File: src/rtl/t05_htree_pkg.sv
// Shared definitions for the Huffman tree-builder controller slice.
// Holds the controller state encoding, node-word geometry, the null
// marker used by the sorter and the sum-node liveness test.
`timescale 1ns/1ps
package t05_htree_pkg;

  localparam int NODE_W = 71;
  localparam int IDX_W  = 7;

  // Sorter marker for an exhausted / already-merged slot.
  localparam logic [8:0] NULL_NODE   = 9'h180;
  // Builder enable pattern while a node step is in progress.
  localparam logic [3:0] HT_EN_BUILD = 4'b0011;

  typedef enum logic [3:0] {
    IDLE,
    FIND,
    BUILD,
    WR_TREE,
    WR_NULL1,
    WR_NULL2,
    NEXT,
    DONE,
    ERR
  } state_e;

  // A least-pair entry refers to an earlier sum node (bit 8 set) that must
  // be nulled in SRAM, unless it is the sorter's null marker.
  function automatic logic is_live_sum(input logic [8:0] node);
    return node[8] && (node != NULL_NODE);
  endfunction

endpackage

File: src/rtl/t05_sram_port_mux.sv
// Steers either the builder's null-node read or the controller's node
// write onto the single SRAM port. Purely combinational; the controller
// registers the result when it issues the access.
//   rd_sel_i  : 1 = builder read, 0 = controller write
//   rd_addr_i : builder read index
//   wr_addr_i : controller write address
//   wr_data_i : controller write word
//   we_o/addr_o/wdata_o : selected port command
`timescale 1ns/1ps
module t05_sram_port_mux #(
  parameter int NODE_W = 71,
  parameter int IDX_W  = 7
) (
  input  logic              rd_sel_i,
  input  logic [IDX_W-1:0]  rd_addr_i,
  input  logic [IDX_W-1:0]  wr_addr_i,
  input  logic [NODE_W-1:0] wr_data_i,
  output logic              we_o,
  output logic [IDX_W-1:0]  addr_o,
  output logic [NODE_W-1:0] wdata_o
);

  always_comb begin
    we_o    = !rd_sel_i;
    addr_o  = rd_sel_i ? rd_addr_i : wr_addr_i;
    wdata_o = rd_sel_i ? '0 : wr_data_i;
  end

endmodule

File: src/rtl/t05_htree_ctrl.sv
// Sequencer and SRAM-port owner for the Huffman tree builder.
// Per iteration: request the least pair from the sorter, enable the builder
// for one node step while serving its null-node reads, then commit the new
// tree node and any nulled sum nodes. Ends on builder completion, a
// node-count overflow or a handshake timeout.
// Ports:
//   start                      : pulse, begin build (honoured in IDLE/DONE/ERR)
//   find_req/find_done/least*  : sorter handshake
//   ht_en/ht_fin/ht_all_done   : builder control and status
//   ht_worr/ht_rd_idx          : builder read request
//   ht_sram_done/ht_nulls      : builder read response
//   tree_node/null1/null2_node : builder results to commit
//   sram_*                     : single SRAM port
//   node_count/done/error      : status
`timescale 1ns/1ps
module t05_htree_ctrl #(
  parameter int NODE_W    = 71,
  parameter int IDX_W     = 7,
  parameter int MAX_NODES = 127,
  parameter int TIMEOUT   = 255
) (
  input  logic              clk,
  input  logic              rst_n,
  input  logic              start,
  output logic              find_req,
  input  logic              find_done,
  input  logic [8:0]        least1,
  input  logic [8:0]        least2,
  output logic [3:0]        ht_en,
  input  logic              ht_fin,
  input  logic              ht_all_done,
  input  logic              ht_worr,
  input  logic [IDX_W-1:0]  ht_rd_idx,
  output logic              ht_sram_done,
  output logic [63:0]       ht_nulls,
  input  logic [NODE_W-1:0] tree_node,
  input  logic [NODE_W-1:0] null1_node,
  input  logic [NODE_W-1:0] null2_node,
  output logic              sram_req,
  output logic              sram_we,
  output logic [IDX_W-1:0]  sram_addr,
  output logic [NODE_W-1:0] sram_wdata,
  input  logic [63:0]       sram_rdata,
  input  logic              sram_ack,
  output logic [IDX_W-1:0]  node_count,
  output logic              done,
  output logic              error
);

  import t05_htree_pkg::*;

  localparam int WAIT_W = 8;

  state_e              state_q, state_d;
  logic [WAIT_W-1:0]   wait_q, wait_d;
  logic [8:0]          l1_q, l2_q;
  logic                rd_block_q;
  logic                find_req_q, done_q, error_q, ht_sram_done_q;
  logic [3:0]          ht_en_q;
  logic [63:0]         ht_nulls_q;
  logic                sram_req_q, sram_we_q;
  logic [IDX_W-1:0]    sram_addr_q, node_count_q;
  logic [NODE_W-1:0]   sram_wdata_q;

  logic                wr_issue, rd_issue, ack_evt, start_go, waiting, en_d, cap;
  logic [IDX_W-1:0]    wr_addr, mux_addr;
  logic [NODE_W-1:0]   wr_data, mux_wdata;
  logic                mux_we;

  t05_sram_port_mux #(
    .NODE_W (NODE_W),
    .IDX_W  (IDX_W)
  ) u_mux (
    .rd_sel_i  (state_q == BUILD),
    .rd_addr_i (ht_rd_idx),
    .wr_addr_i (wr_addr),
    .wr_data_i (wr_data),
    .we_o      (mux_we),
    .addr_o    (mux_addr),
    .wdata_o   (mux_wdata)
  );

  // Write source for the current commit state.
  always_comb begin
    wr_addr = tree_node[NODE_W-1 -: IDX_W];
    wr_data = tree_node;
    case (state_q)
      WR_NULL1: begin
        wr_addr = l1_q[IDX_W-1:0];
        wr_data = null1_node;
      end
      WR_NULL2: begin
        wr_addr = l2_q[IDX_W-1:0];
        wr_data = null2_node;
      end
      default: ;
    endcase
  end

  always_comb begin
    state_d  = state_q;
    wr_issue = 1'b0;
    rd_issue = 1'b0;
    cap      = 1'b0;
    ack_evt  = sram_req_q && sram_ack;
    start_go = 1'b0;
    waiting  = 1'b0;

    case (state_q)
      IDLE, DONE, ERR: begin
        if (start) begin
          state_d  = FIND;
          start_go = 1'b1;
        end
      end
      FIND: begin
        waiting = 1'b1;
        if (find_done) begin
          state_d = BUILD;
          cap     = 1'b1;
        end
      end
      BUILD: begin
        waiting = 1'b1;
        // A builder read in flight must complete before the step can end.
        if (!sram_req_q) begin
          if (ht_all_done)                 state_d  = DONE;
          else if (ht_fin)                 state_d  = WR_TREE;
          else if (ht_worr && !rd_block_q) rd_issue = 1'b1;
        end
      end
      WR_TREE: begin
        waiting = 1'b1;
        if (!sram_req_q) begin
          if (node_count_q == IDX_W'(MAX_NODES)) state_d  = ERR;
          else                                   wr_issue = 1'b1;
        end else if (sram_ack) begin
          if (is_live_sum(l1_q))      state_d = WR_NULL1;
          else if (is_live_sum(l2_q)) state_d = WR_NULL2;
          else                        state_d = NEXT;
        end
      end
      WR_NULL1: begin
        waiting = 1'b1;
        if (!sram_req_q)   wr_issue = 1'b1;
        else if (sram_ack) state_d  = is_live_sum(l2_q) ? WR_NULL2 : NEXT;
      end
      WR_NULL2: begin
        waiting = 1'b1;
        if (!sram_req_q)   wr_issue = 1'b1;
        else if (sram_ack) state_d  = NEXT;
      end
      NEXT:    state_d = FIND;
      default: state_d = IDLE;
    endcase

    if (waiting && !ack_evt && (state_d == state_q) &&
        (wait_q == WAIT_W'(TIMEOUT))) begin
      state_d  = ERR;
      wr_issue = 1'b0;
      rd_issue = 1'b0;
    end

    if ((state_d != state_q) || ack_evt) wait_d = '0;
    else if (waiting && (wait_q != '1))  wait_d = wait_q + 1'b1;
    else                                 wait_d = wait_q;

    // Builder stays enabled from the pair request through the commits so
    // that NEXT is the only low cycle between node steps.
    en_d = (state_d == FIND) || (state_d == BUILD) || (state_d == WR_TREE) ||
           (state_d == WR_NULL1) || (state_d == WR_NULL2);
  end

  always_ff @(posedge clk or negedge rst_n) begin
    if (!rst_n) begin
      state_q        <= IDLE;
      wait_q         <= '0;
      l1_q           <= '0;
      l2_q           <= '0;
      rd_block_q     <= 1'b0;
      find_req_q     <= 1'b0;
      ht_en_q        <= '0;
      done_q         <= 1'b0;
      error_q        <= 1'b0;
      ht_sram_done_q <= 1'b0;
      ht_nulls_q     <= '0;
      sram_req_q     <= 1'b0;
      sram_we_q      <= 1'b0;
      sram_addr_q    <= '0;
      sram_wdata_q   <= '0;
      node_count_q   <= '0;
    end else begin
      state_q        <= state_d;
      wait_q         <= wait_d;
      find_req_q     <= (state_d == FIND);
      ht_en_q        <= en_d ? HT_EN_BUILD : '0;
      done_q         <= (state_d == DONE);
      error_q        <= (state_d == ERR);
      ht_sram_done_q <= ack_evt && !sram_we_q;
      if (ack_evt && !sram_we_q) ht_nulls_q <= sram_rdata;

      if ((state_d == ERR) || ack_evt) begin
        sram_req_q   <= 1'b0;
        sram_we_q    <= 1'b0;
        sram_addr_q  <= '0;
        sram_wdata_q <= '0;
      end else if (wr_issue || rd_issue) begin
        sram_req_q   <= 1'b1;
        sram_we_q    <= mux_we;
        sram_addr_q  <= mux_addr;
        sram_wdata_q <= mux_wdata;
      end

      // One read per ht_worr assertion: rearm only after it drops.
      rd_block_q <= rd_issue || (rd_block_q && ht_worr);

      if (cap) begin
        l1_q <= least1;
        l2_q <= least2;
      end

      if (start_go)                              node_count_q <= '0;
      else if (ack_evt && (state_q == WR_TREE))  node_count_q <= node_count_q + 1'b1;
    end
  end

  assign find_req     = find_req_q;
  assign ht_en        = ht_en_q;
  assign ht_sram_done = ht_sram_done_q;
  assign ht_nulls     = ht_nulls_q;
  assign sram_req     = sram_req_q;
  assign sram_we      = sram_we_q;
  assign sram_addr    = sram_addr_q;
  assign sram_wdata   = sram_wdata_q;
  assign node_count   = node_count_q;
  assign done         = done_q;
  assign error        = error_q;

endmodule
File: config.mk
export PLATFORM = ihp-sg13g2
export DESIGN_NAME = t05_htree_ctrl
export DESIGN_NICKNAME = d
export VERILOG_FILES = /design/src/rtl/t05_htree_pkg.sv /design/src/rtl/t05_sram_port_mux.sv /design/src/rtl/t05_htree_ctrl.sv
export SDC_FILE = /design/constraint.sdc
export NUM_CORES = 1
export LEC_CHECK = 0
export BUFFER_PORTS_ARGS = -buffer_cell sg13g2_buf_2
export CORE_MARGIN = 24
export CORE_UTILIZATION = 30
export CTS_CLUSTER_DIAMETER = 100
export DETAILED_ROUTE_END_ITERATION = 8
export GPL_ROUTABILITY_DRIVEN = 0
export PLACE_DENSITY = 0.56
export SETUP_SLACK_MARGIN = 0.5
export SLEW_MARGIN = 20
export SYNTH_ARGS = -nofsm -noshare
export SYNTH_HDL_FRONTEND = slang
export SYNTH_SLANG_ARGS = --single-unit
File: constraint.sdc
create_clock -name clk -period 1.67 [get_ports clk]
set_clock_uncertainty 0.15 [all_clocks]
set_input_delay 0.334 -clock clk [delete_from_list [all_inputs] [get_ports clk]]
set_output_delay 0.334 -clock clk [all_outputs]
set_load 0.02 [all_outputs]
Word level (Yosys, flattened, before mapping)
Cells that the tools add are included.
Word-level totals
  input bits: 310
  word-level logic and storage cells: 119
  flip-flop bits (word level): 188
  output and inout bits: 159
Operators by class
  reduce and logical (&&, ||, !) cells: 30
  equality and inequality tests: 22
  add/sub/neg operators: 2
  mux-type cells: 49
Operators with widths (number)
  $mux 71: 3
  $pmux 71 s2: 1
  $mux 4: 13
  $mux 7: 5
  $eq 4x3->1 const B: 7
  $pmux 4 s7: 1
  $mux 1: 19
  $ne 9x9->1 const B: 2
  $eq 4x2->1 const B: 4
  $mux 8: 2
  $pmux 7 s2: 1
  $logic_and 1x1->1: 11
  $add 8x1->8 const B: 1
  $eq 4x1->1 const B: 2
  $eq 4x4->1 const B: 2
  $eq 8x8->1 const B: 1
  $logic_or 1x1->1: 8
  $ne 8x8->1 const B: 1
  $add 7x1->7 const B: 1
  $eq 7x7->1 const B: 1
  $mux 2: 3
  $reduce_bool 2->1: 3
  $reduce_or 5->1: 1
  $eq 4x4->1: 1
  other kinds (6): 9

Longest topological paths before layout
Gate-level depths: netlist of run 1.
  depth after elaboration: 17
  mapped depth: 12

Modules after synthesis
From an unflattened synthesis of run 1, not the netlist that was laid out.
Second synthesis, totals
  cell total of the unflattened synthesis: 1146
  area, all modules: 19702.5 um^2
Modules (own cells, without submodules)
  t05_htree_ctrl: cells each 1058, seq. area each 9111.9 um^2, instances 1, area an instance 18779.0 um^2
  t05_sram_port_mux: cells each 88, seq. area each 0.0 um^2, instances 1, area an instance 923.5 um^2

Least setup slack after synthesis of run 1
OpenSTA, ideal clock, no wires.
  path type: register to register
  start point: reg state_q[2]
  end point: reg sram_wdata_q[48], in the netlist sram_wdata[48]
  path buffers: 5
  stages on the path, launching flop included: 13
  period minus slack after synthesis: 1.605 ns
  library setup time: 0.121 ns
  path slack: 0.065 ns
  arrival time: 1.334 ns
  required time: 1.399 ns
  cells stage by stage: dfrbpq_1 buf_8 nor2b_1 buf_4 a21oi_2 a221oi_1 o21ai_1 a21o_1 o21ai_1 buf_8 buf_16 buf_16 a21oi_2
On the way
  longest elaborated chain between the ends: 11
  elaborated cells on any way between the ends: 43
  those cells by class: eq/ne: 10; mux: 23; reduce/logical: 10
RTL lines
  start, declared: RTL line t05_htree_ctrl.sv:54  | state_e state_q, state_d;
  start signal, assigned: RTL line t05_htree_ctrl.sv:193  | state_q <= state_d;
  $mux 4: RTL line t05_htree_ctrl.sv:128  | else if (ht_fin) state_d = WR_TREE;
  $mux 4: RTL line t05_htree_ctrl.sv:127  | if (ht_all_done) state_d = DONE;
  $mux 4: RTL line t05_htree_ctrl.sv:126  | if (!sram_req_q) begin
  $pmux 4 s7: RTL line t05_htree_ctrl.sv:109  | case (state_q)
  $eq 4x4->1: RTL line t05_htree_ctrl.sv:157  | if (waiting && !ack_evt && (state_d == state_q) &&
  $logic_and 1x1->1 (2 in series): RTL line t05_htree_ctrl.sv:157
  $mux 4: RTL line t05_htree_ctrl.sv:157
  $eq 4x4->1: RTL line t05_htree_ctrl.sv:202  | if ((state_d == ERR) || ack_evt) begin
  $logic_or 1x1->1: RTL line t05_htree_ctrl.sv:202
  $mux 71 / $reduce_bool 2->1 (equally long branches)
  end signal, assigned: RTL line t05_htree_ctrl.sv:211  | sram_wdata_q <= mux_wdata;
  end, declared: RTL line t05_htree_ctrl.sv:63  | logic [NODE_W-1:0] sram_wdata_q;
Several ways; a longest one is shown, not always the timed one. The select of a mux whose other input is x is not followed.
A chain may end at the register's enable or synchronous reset.

Worst setup path in the final report of run 1
  start point: reg l1_q[3]
  end point: reg sram_wdata_q[42], in the netlist sram_wdata[42]
On the way
  longest elaborated chain between the ends: 13
  elaborated cells on any way between the ends: 17
  those cells by class: eq/ne: 3; mux: 8; reduce/logical: 6
RTL lines
  start, declared: RTL line t05_htree_ctrl.sv:56  | logic [8:0] l1_q, l2_q;
  start signal, assigned: RTL line t05_htree_ctrl.sv:218  | l1_q <= least1;
  $ne 9x9->1 *: RTL line t05_htree_pkg.sv:30  | return node[8] && (node != NULL_NODE);
  $logic_and 1x1->1 *: RTL line t05_htree_pkg.sv:30
  $mux 2 *: RTL line t05_htree_ctrl.sv:138  | if (is_live_sum(l1_q)) state_d = WR_NULL1;
  $mux 4 *: RTL line t05_htree_ctrl.sv:137  | end else if (sram_ack) begin
  $mux 4 *: RTL line t05_htree_ctrl.sv:134  | if (!sram_req_q) begin
  $pmux 4 s7 *: RTL line t05_htree_ctrl.sv:109
  $eq 4x4->1: RTL line t05_htree_ctrl.sv:157
  $logic_and 1x1->1 (2 in series): RTL line t05_htree_ctrl.sv:157
  $mux 4: RTL line t05_htree_ctrl.sv:157
  $eq 4x4->1: RTL line t05_htree_ctrl.sv:202
  $logic_or 1x1->1: RTL line t05_htree_ctrl.sv:202
  $mux 71 / $reduce_bool 2->1 (equally long branches)
Mark *: on every way between the ends. The rest lies on a longest branch, timed or not.

==> impl_results.md, run 1 <==
- Metal3 wire len: 24800 um
- Core area: 0.0591 mm2
- Setup crit end kind: flop
- Run status: finished, violations left
- Drt pass-1 iters: 4
- Syn Area/Cell: 16.7 um2
- Seq/Total Area, Yosys: 50.8%
- Num CTS Buffers: 49
- Max-fanout violation count: 1
- Residual DRC: 0
- Slowest CP cell: a221oi_1
- Most common cell in the netlist: a21oi_1
- Max frequency: 0.592 GHz
- Initial antenna violation count: 0
- Worst path required time: 1770 ps
- Post-layout min period: 1690 ps
- Final core utilization: 51.2%
- CP max stage delay: 220 ps
- Most common cell on crit path: o21ai_1
- H-Tree Depth: 5
- Fraction of layout cells with a size suffix above 1: 41.4%
- RSZ-0062 raised after global routing: yes
- Later-pin clock latency in the skew report: 370 ps
- CTS tree: built
- Worst VDD drop: 42.7 mV
- Data arrival, critical path: 1790 ps
- Total Routed Length: 64800 um
- Cell area after synthesis: 0.0179 mm2
- Die W: 292 um
- Layout area overhead: 68.9%
- Clk sinks: 186
- Non-Filler Instances: 1932
- Crit path kind: reg2reg
- DR vias/cell: 5.67
- Boundary pin count: 469
- Tightest Pin Transition: 250 ps
- GRT Total Usage: 9.26%
- Relative slew margins: 90.0%
- Worst Hold Class: in2reg
- Metal2 Wirelength: 38100 um
- Number of tapcells: 0
- Number of setup violations in the final report: 44
- Number of max-cap violations: 0
- Commonest cells post-synth: 205 x a21oi_1, 186 x dfrbpq_1, 121 x nor2_1, 88 x nand2_1, 86 x mux2_1
- CP cell instances: nor4_2 > nand4_1 > a221oi_1 > o21ai_1 > a21o_1 > o21ai_1 > buf_8 > buf_16 > buf_2 > a21oi_1
- Total Power: 0.0255 W
- Max FO, Critical Path: 8
- Final #Nets: 2237
- Vias in the first global route: 11000
- Final ANT Viol Nets: 0
- Cells after synthesis: 1072
- DR vias: 11000
- Ys Warns: 1
- Initial Util: 30.3%
- # placed instances: 1692
- PwrDens: 843 mW/mm2
- Metal4 wire length: 1900 um
- Global-route wire length before repair: 88200 um
- Grt ovf: 0
- Synth Flop Type: dfrbpq_1
- Worst-case clock buffer depth: 3
- IO Port Bufs: 466
- ANT cells: 0
- Row cnt: 64
- Area share of the largest cell type after synthesis: 50.8%
- Largest area contributor in the netlist: dfrbpq_1
- DP HPWL: 51100 um
- Leak: 2110 nW
- Ranking of synthesized cells by area: dfrbpq_1 51%, a21oi_1 10%, mux2_1 8.7%, nor2_1 4.9%, nand3_1 3.9%
- Synth cell types: 32
- Die Ht: 292 um
- DRT iter0 DRCs: 675
- Failing checks: max-fanout violations, negative setup slack
- Final worst slack: -20.1 ps
- Routed wire per std cell: 33.5 um
- Hold Violations, Final: 0
- Die area: 0.0855 mm2
- Largest net degree at the start of global routing: 17
- DP Worst Slack: -204 ps
- R2R Setup Slk: -20 ps
- Startpoint Class: flop
- Max Slew Vio Count: 0
- CTS Root Cell: buf_8
- Final period util: 101%
- Reg clk slew, reported paths: 30 ps
- FF+latch count, synth: 186
[routing by layer]
layer / track usage [%] / up-vias / share of wire (%)
Metal2: 25.0 / 5141 / 59
Metal1: - / 5549 / -
Metal5: 0 / - / 0
Metal3: 13.2 / 272 / 38
Metal4: 0.151 / 0 / 2.9
[through the flow]
stage	instance area [um2]	setup TNS [ps]	hold WS [ps]
global route	30300	-11000	0.495
CTS	28000	-142	0.0594
floorplan	18100	0	110
global placement	23800	-10310	126
detailed placement	23800	-12760	128
finish	30300	-316	20.3
[what timing repair did]
action / CTS / global route
setup buffers: 45 / 62
hold buffers: 68 / 9
setup endpoints to repair: 317 / 341
endpoints found under the hold margin: 68 / 9
pin swaps: 27 / 19
resized for setup: 146 / 232
[power by group]
group          internal [W]  switching (W)
clock network       0.00286        0.00151
registers           0.00875       0.000826
logic               0.00618        0.00539
[worst paths after layout]
check / depth (start not counted) / from / endpoint
max in group asynchronous: 3 / rst_n / sram_wdata[8]
setup / recovery: 10 / l1_q[3] / sram_wdata[42]
min in group asynchronous: 2 / rst_n / ht_nulls[44]
setup reg to reg: 10 / l1_q[3] / sram_wdata[42]
hold reg to reg: 2 / rd_block_q / rd_block_q
hold / removal: 2 / least2[6] / l2_q[6]
[cell usage in the layout, fill, tap and decap left out, drive strengths merged, types with 8 or more instances in the layout]
cell	netlist	final
o21ai	21	21
xor2	8	8
nand2b	13	13
inv	11	17
nand2	89	89
and2	70	70
nand3	78	78
nand4	11	11
dlygate4sd3	0	77
nor3	22	22
nor2	124	124
mux2	86	86
dfrbpq	186	186
buf	92	868
a21oi	216	216
a221oi	8	8
[registers in the layout, summed over array words and instances, names as in the netlist, 3 cells and up]
register	count
l2_q	9
node_count	7
sram_wdata	71
l1_q	9
ht_nulls	64
wait_q	8
sram_addr	7
state_q	3
[cells by family after synthesis]
family | Yosys count | synth area share (%)
other cells | 1 | 0.0405
simple gates | 427 | 19.8
xor+xnor | 14 | 1.13
mux | 86 | 8.70
flops | 186 | 50.8
buf+inv | 103 | 5.79
compound gates | 255 | 13.7
[area by class of cell]
| type | instances | area (um2) |
|---|---|---|
| Multi-Input combinational cell | 782 | 8040 |
| Clock buffer | 50 | 1510 |
| Sequential cell | 186 | 9290 |
| Clock inverter | 6 | 32.7 |
| Timing Repair Buffer | 895 | 11300 |
| Fill cell | 3322 | 28800 |
| Tie cell | 2 | 14.5 |
| Inverter | 11 | 65.3 |
[critical path: cells and delay by family, from the launching register on]
kind	cells	cell delay, ps
buffers and inverters	3	320
flip-flops	1	190
AND/OR/NAND/NOR	2	280
AO/OA/AOI/OAI	5	640
No activity file was read; power rests on OpenSTA's default activity.
==> run 2, diff against run 1 <==
CTS_BUF_LIST = sg13g2_buf_4 sg13g2_buf_8 sg13g2_buf_16   (was default)
==> run 2 against run 1 <==
Against the previous run:
- the flow still finishes with violations (max-fanout violations, negative setup slack)
- largest cell class unchanged
- register-to-register slack worse by 30 ps
- combinational power about the same
- sequential power about the same
- maximum frequency down 1.5%
- sequential share of layout area about the same
==> impl_results.md, run 2 (synthesized netlist as in run 1, its figures left out) <==
- Run status: finished, violations left
- Failing checks: max-fanout violations, negative setup slack
- Max frequency: 0.583 GHz
- Reg area: 0.00929 mm2
- CTS tree: built
- Drt pass-1 iters: 4
- Final core utilization: 51.2%
- Crit path kind: reg2reg
- Grt ovf: 0
- Most common cell on crit path: o21ai_1
- Relative slew margins: 89.8%
- Die area: 0.0855 mm2
- Slowest CP cell: a221oi_1
- DR vias/cell: 5.66
- Later-pin clock latency in the skew report: 370 ps
- Die W: 292 um
- Hold Violations, Final: 0
- Max-fanout violation count: 1
- H-Tree Depth: 5
- Delay-heaviest family, CP: compound AO/OA/AOI/OAI gates
- Worst Hold Class: in2reg
- Total Routed Length: 64800 um
- Fraction of layout cells with a size suffix above 1: 41.4%
- Num CTS Buffers: 49
- Fill cells: 3323
- IO Port Bufs: 466
- Initial antenna violation count: 0
- Vias in the first global route: 11000
- Global-route wire length before repair: 88200 um
- CP cell instances: nor4_2 > nand4_1 > a221oi_1 > o21ai_1 > a21o_1 > o21ai_1 > buf_8 > buf_16 > buf_2 > a21oi_1
- Final #Nets: 2237
- PwrDens: 843 mW/mm2
- Number of tapcells: 0
- Core area: 0.0591 mm2
- Most frequent cells in the layout: 412 x buf_2, 230 x buf_1, 179 x a21oi_1
- DP HPWL: 51100 um
- Data arrival, critical path: 1820 ps
- ANT cells: 0
- Startpoint Class: flop
- Worst path bufs/invs: 3
- Largest net degree at the start of global routing: 17
- Row cnt: 64
- Commonest non-fill, non-tap cell in the layout: buf_2
- Final ANT Viol Nets: 0
- Max Slew Vio Count: 0
- Multi-input gate area: 0.00804 mm2
- DRT iter0 DRCs: 685
- Initial Util: 30.3%
- Number of setup violations in the final report: 74
- Boundary pin count: 469
- CP max stage delay: 220 ps
- Total Power: 0.0255 W
- GRT Total Usage: 9.26%
- DR vias: 10900
- Die Ht: 292 um
- Final period util: 103%
- Final worst slack: -45.9 ps
- Worst VDD drop: 42.7 mV
- Routed wire per std cell: 33.5 um
- Setup crit end kind: flop
- Number of max-cap violations: 0
- CTS Root Cell: buf_8
- DP Worst Slack: -204 ps
- Max FFs per register: 71
- Post-layout min period: 1720 ps
- Leak: 2110 nW
- Hold Slack: 17.8 ps
- Reg clk slew, reported paths: 30 ps
- Max FO, Critical Path: 8
- Residual DRC: 0
- RSZ-0062 raised after global routing: yes
- Worst path required time: 1770 ps
- Worst-case clock buffer depth: 3
- Layout area overhead: 68.9%
- Clk sinks: 186
- Tightest Pin Transition: 256 ps
-- run 2: changes by cell type in the layout (fill, tap and decap cells not counted), sizes merged --
cell  delta
inv      +1
buf      -1
-- run 2: through the flow --
step	TNS [ps]	area (um2)	cells
after detailed placement	-12760	23800	1692
after floorplan	0	18100	1073
after global placement	-10310	23800	1691
after CTS	-153	28000	1861
after global routing	-11030	30300	1932
final	-1980	30300	1932
-- run 2: cell type report --
type                    instances  share of cell area, %
repair buffers                895                   37.4
inverters                      11                  0.216
multi-input cells             782                   26.6
flip-flops and latches        186                   30.7
clock inverters                 7                  0.126
tie cells                       2                 0.0480
clock buffers                  49                   4.97
-- run 2: timing repair --
| action | 4_1_cts | 5_1_grt |
|---|---|---|
| setup buffers | 45 | 62 |
| pin swaps | 27 | 19 |
| endpoints found under the hold margin | 68 | 9 |
| gates cloned | 0 | 0 |
| hold buffers | 68 | 9 |
| endpoints found under the setup margin | 317 | 341 |
| gates resized for setup | 146 | 232 |
-- run 2: final timing paths --
kind,slack (ps),cells after the start,startpoint,endpoint
max in group asynchronous,810,3,rst_n,sram_wdata[8]
worst max register to register,-50,10,l1_q[3],sram_wdata[42]
worst min register to register,130,2,rd_block_q,rd_block_q
min in group asynchronous,170,2,rst_n,ht_nulls[44]
worst min-delay path,20,2,least2[6],l2_q[6]
worst max-delay path,-50,10,l1_q[3],sram_wdata[42]
-- run 2: layer usage --
metal	routed length [um]	global-route usage, %	vias to the layer above
Metal5	0	0	-
Metal4	1840	0.151	0
Metal3	24700	13.2	268
Metal2	38200	25.0	5109
Metal1	-	-	5551
-- run 2: where the power goes --
| group | total [W] | switching [W] | internal [W] |
|---|---|---|---|
| sequential | 0.00958 | 0.000828 | 0.00875 |
| clock | 0.00437 | 0.00152 | 0.00286 |
| combinational | 0.0116 | 0.00539 | 0.00618 |
==> run 3, diff against run 2 <==
CELL_PAD_IN_SITES_DETAIL_PLACEMENT = 1   (was default)
CELL_PAD_IN_SITES_GLOBAL_PLACEMENT = 1   (was default)
PLACE_DENSITY = 0.7   (was 0.56)
==> run 3 against run 2 <==
Against the previous run:
- the run still ends with max-fanout violations, negative setup slack unresolved
- setup slack got worse by 86 ps
- combinational power rose by 15%
- hold slack improved by 25 ps
- final cell count rose by 3.1%
- global-route usage rose by 1.7 points
- via count rose by 10%
- first-iteration DRC count rose by 46%
==> impl_results.md, run 3 (synthesized netlist as in run 1, its figures left out) <==
- Post-route cell area: 0.0323 mm2
- Number of setup violations in the final report: 87
- Commonest non-fill, non-tap cell in the layout: buf_2
- IO Port Bufs: 466
- CTS Root Cell: buf_8
- Max FFs per register: 71
- Worst VDD drop: 12.9 mV
- Reg clk slew, reported paths: 30 ps
- Hold Violations, Final: 0
- Vias in the first global route: 12100
- Tightest Pin Transition: 272 ps
- Largest net degree at the start of global routing: 17
- Total Routed Length: 78200 um
- Data arrival, critical path: 1900 ps
- Die Ht: 292 um
- Global-route wire length before repair: 103000 um
- Core area: 0.0591 mm2
- Max FO, Critical Path: 8
- DP HPWL: 53800 um
- Post-route setup TNS: -5340 ps
- Leak: 1850 nW
- H-Tree Depth: 5
- Layout area overhead: 80.2%
- ANT cells: 0
- Most frequent cells in the layout: 349 x buf_2, 264 x buf_1, 246 x buf_8
- CTS tree: built
- Die W: 292 um
- Area after DPL: 0.0237 mm2
- Worst Hold Class: in2reg
- Final ANT Viol Nets: 0
- Number of tapcells: 0
- Startpoint Class: flop
- Failing checks: max-fanout violations, negative setup slack
- Fraction of layout cells with a size suffix above 1: 45.8%
- Initial Util: 30.3%
- Later-pin clock latency in the skew report: 370 ps
- Grt ovf: 0
- Num CTS Buffers: 49
- Routed wire per std cell: 39.3 um
- Multi-input gate area: 0.00819 mm2
- Total Power: 0.0277 W
- Final worst slack: -132 ps
- Setup crit end kind: flop
- Number of max-cap violations: 0
- Hold path cells: 2
- Relative slew margins: 89.1%
- DR vias: 12000
- Initial antenna violation count: 0
- Drt pass-1 iters: 5
- Crit path kind: reg2reg
- Max-fanout violation count: 1
- RSZ-0062 raised after global routing: yes
- Final #Nets: 2295
- PwrDens: 857 mW/mm2
- DR vias/cell: 6.04
- Worst-case clock buffer depth: 3
- DRT iter0 DRCs: 998
- Die area: 0.0855 mm2
- Reg2Reg Depth: 11
- Worst path required time: 1770 ps
- DP Worst Slack: -166 ps
- Row cnt: 64
- Boundary pin count: 469
- Clk sinks: 186
- GRT Total Usage: 10.9%
- Final period util: 108%
- Hold Slack: 42.7 ps
- Post-layout min period: 1800 ps
- Max frequency: 0.555 GHz
- Max Slew Vio Count: 0
- Fill cells: 3786
- Reg area: 0.00940 mm2
- Run status: finished, violations left
- Residual DRC: 0
run 3: changes by cell type in the layout (fill, tap and decap cells not counted), moves of 3 or more:
cell | previous run | this run
buf_8 | 173 | 246
nor2_2 | 9 | 17
nor3_2 | 3 | 6
dfrbpq_2 | 96 | 159
dlygate4sd3_1 | 77 | 82
dfrbpq_1 | 90 | 27
buf_16 | 43 | 48
nor2_1 | 115 | 107
a21oi_1 | 179 | 159
buf_4 | 9 | 13
buf_2 | 412 | 349
a21oi_2 | 37 | 57
nor3_1 | 19 | 16
buf_1 | 230 | 264
run 3: layout make-up:
cell class / count / share of cell area [%]
Clock buffer: 49 / 4.66
Sequential cell: 186 / 29.1
Multi-Input combinational cell: 782 / 25.4
Inverter: 11 / 0.191
Clock inverter: 8 / 0.135
Timing Repair Buffer: 953 / 40.5
Tie cell: 2 / 0.0449
run 3: path summary, 6_finish.rpt:
path                                start            to  slack (ps)
max in group asynchronous           rst_n   ht_nulls[3]         740
hold reg to reg                rd_block_q    rd_block_q         140
hold / removal             sram_rdata[20]  ht_nulls[20]          40
setup / recovery            node_count[6]     wait_q[7]        -130
min in group asynchronous           rst_n    state_q[0]         210
setup reg to reg            node_count[6]     wait_q[7]        -130
run 3: power by group:
part | switching, W | internal, W
registers | 0.00107 | 0.00887
clock network | 0.00155 | 0.00286
logic | 0.00601 | 0.00733
run 3: worst max-delay path, stage by stage (launching register included):
cell and delay (ps):
dfrbpq_2 210, nand4_1 200, nor3_2 200, o21ai_1 140
o21ai_1 70, a21o_1 150, buf_1 70, buf_1 60
buf_2 80, nand4_1 140, buf_4 160, nor2_2 50
run 3: timing repair:
action                                 4_1_cts  5_1_grt
endpoints found under the hold margin       81        1
setup buffers                               88       77
hold buffers                                81        1
setup endpoints to repair                  332      343
pin swaps                                   70       23
resized for setup                          381      206
run 3: per-layer routing:
metal   GRT usage [%]  wire (um)  part of all wire (%)
Metal5              0          1                0.0013
Metal3           14.3      27400                    35
Metal2           30.9      46600                    60
Metal4          0.423       4110                   5.3
run 3: per-stage QoR:
step / util (%) / std cells
2_1_floorplan: - / 1073
3_3_place_gp: 40.0 / 1687
3_5_place_dp: 40.0 / 1687
4_1_cts: 51.2 / 1913
5_1_grt: 54.7 / 1991
6_report: 54.7 / 1991
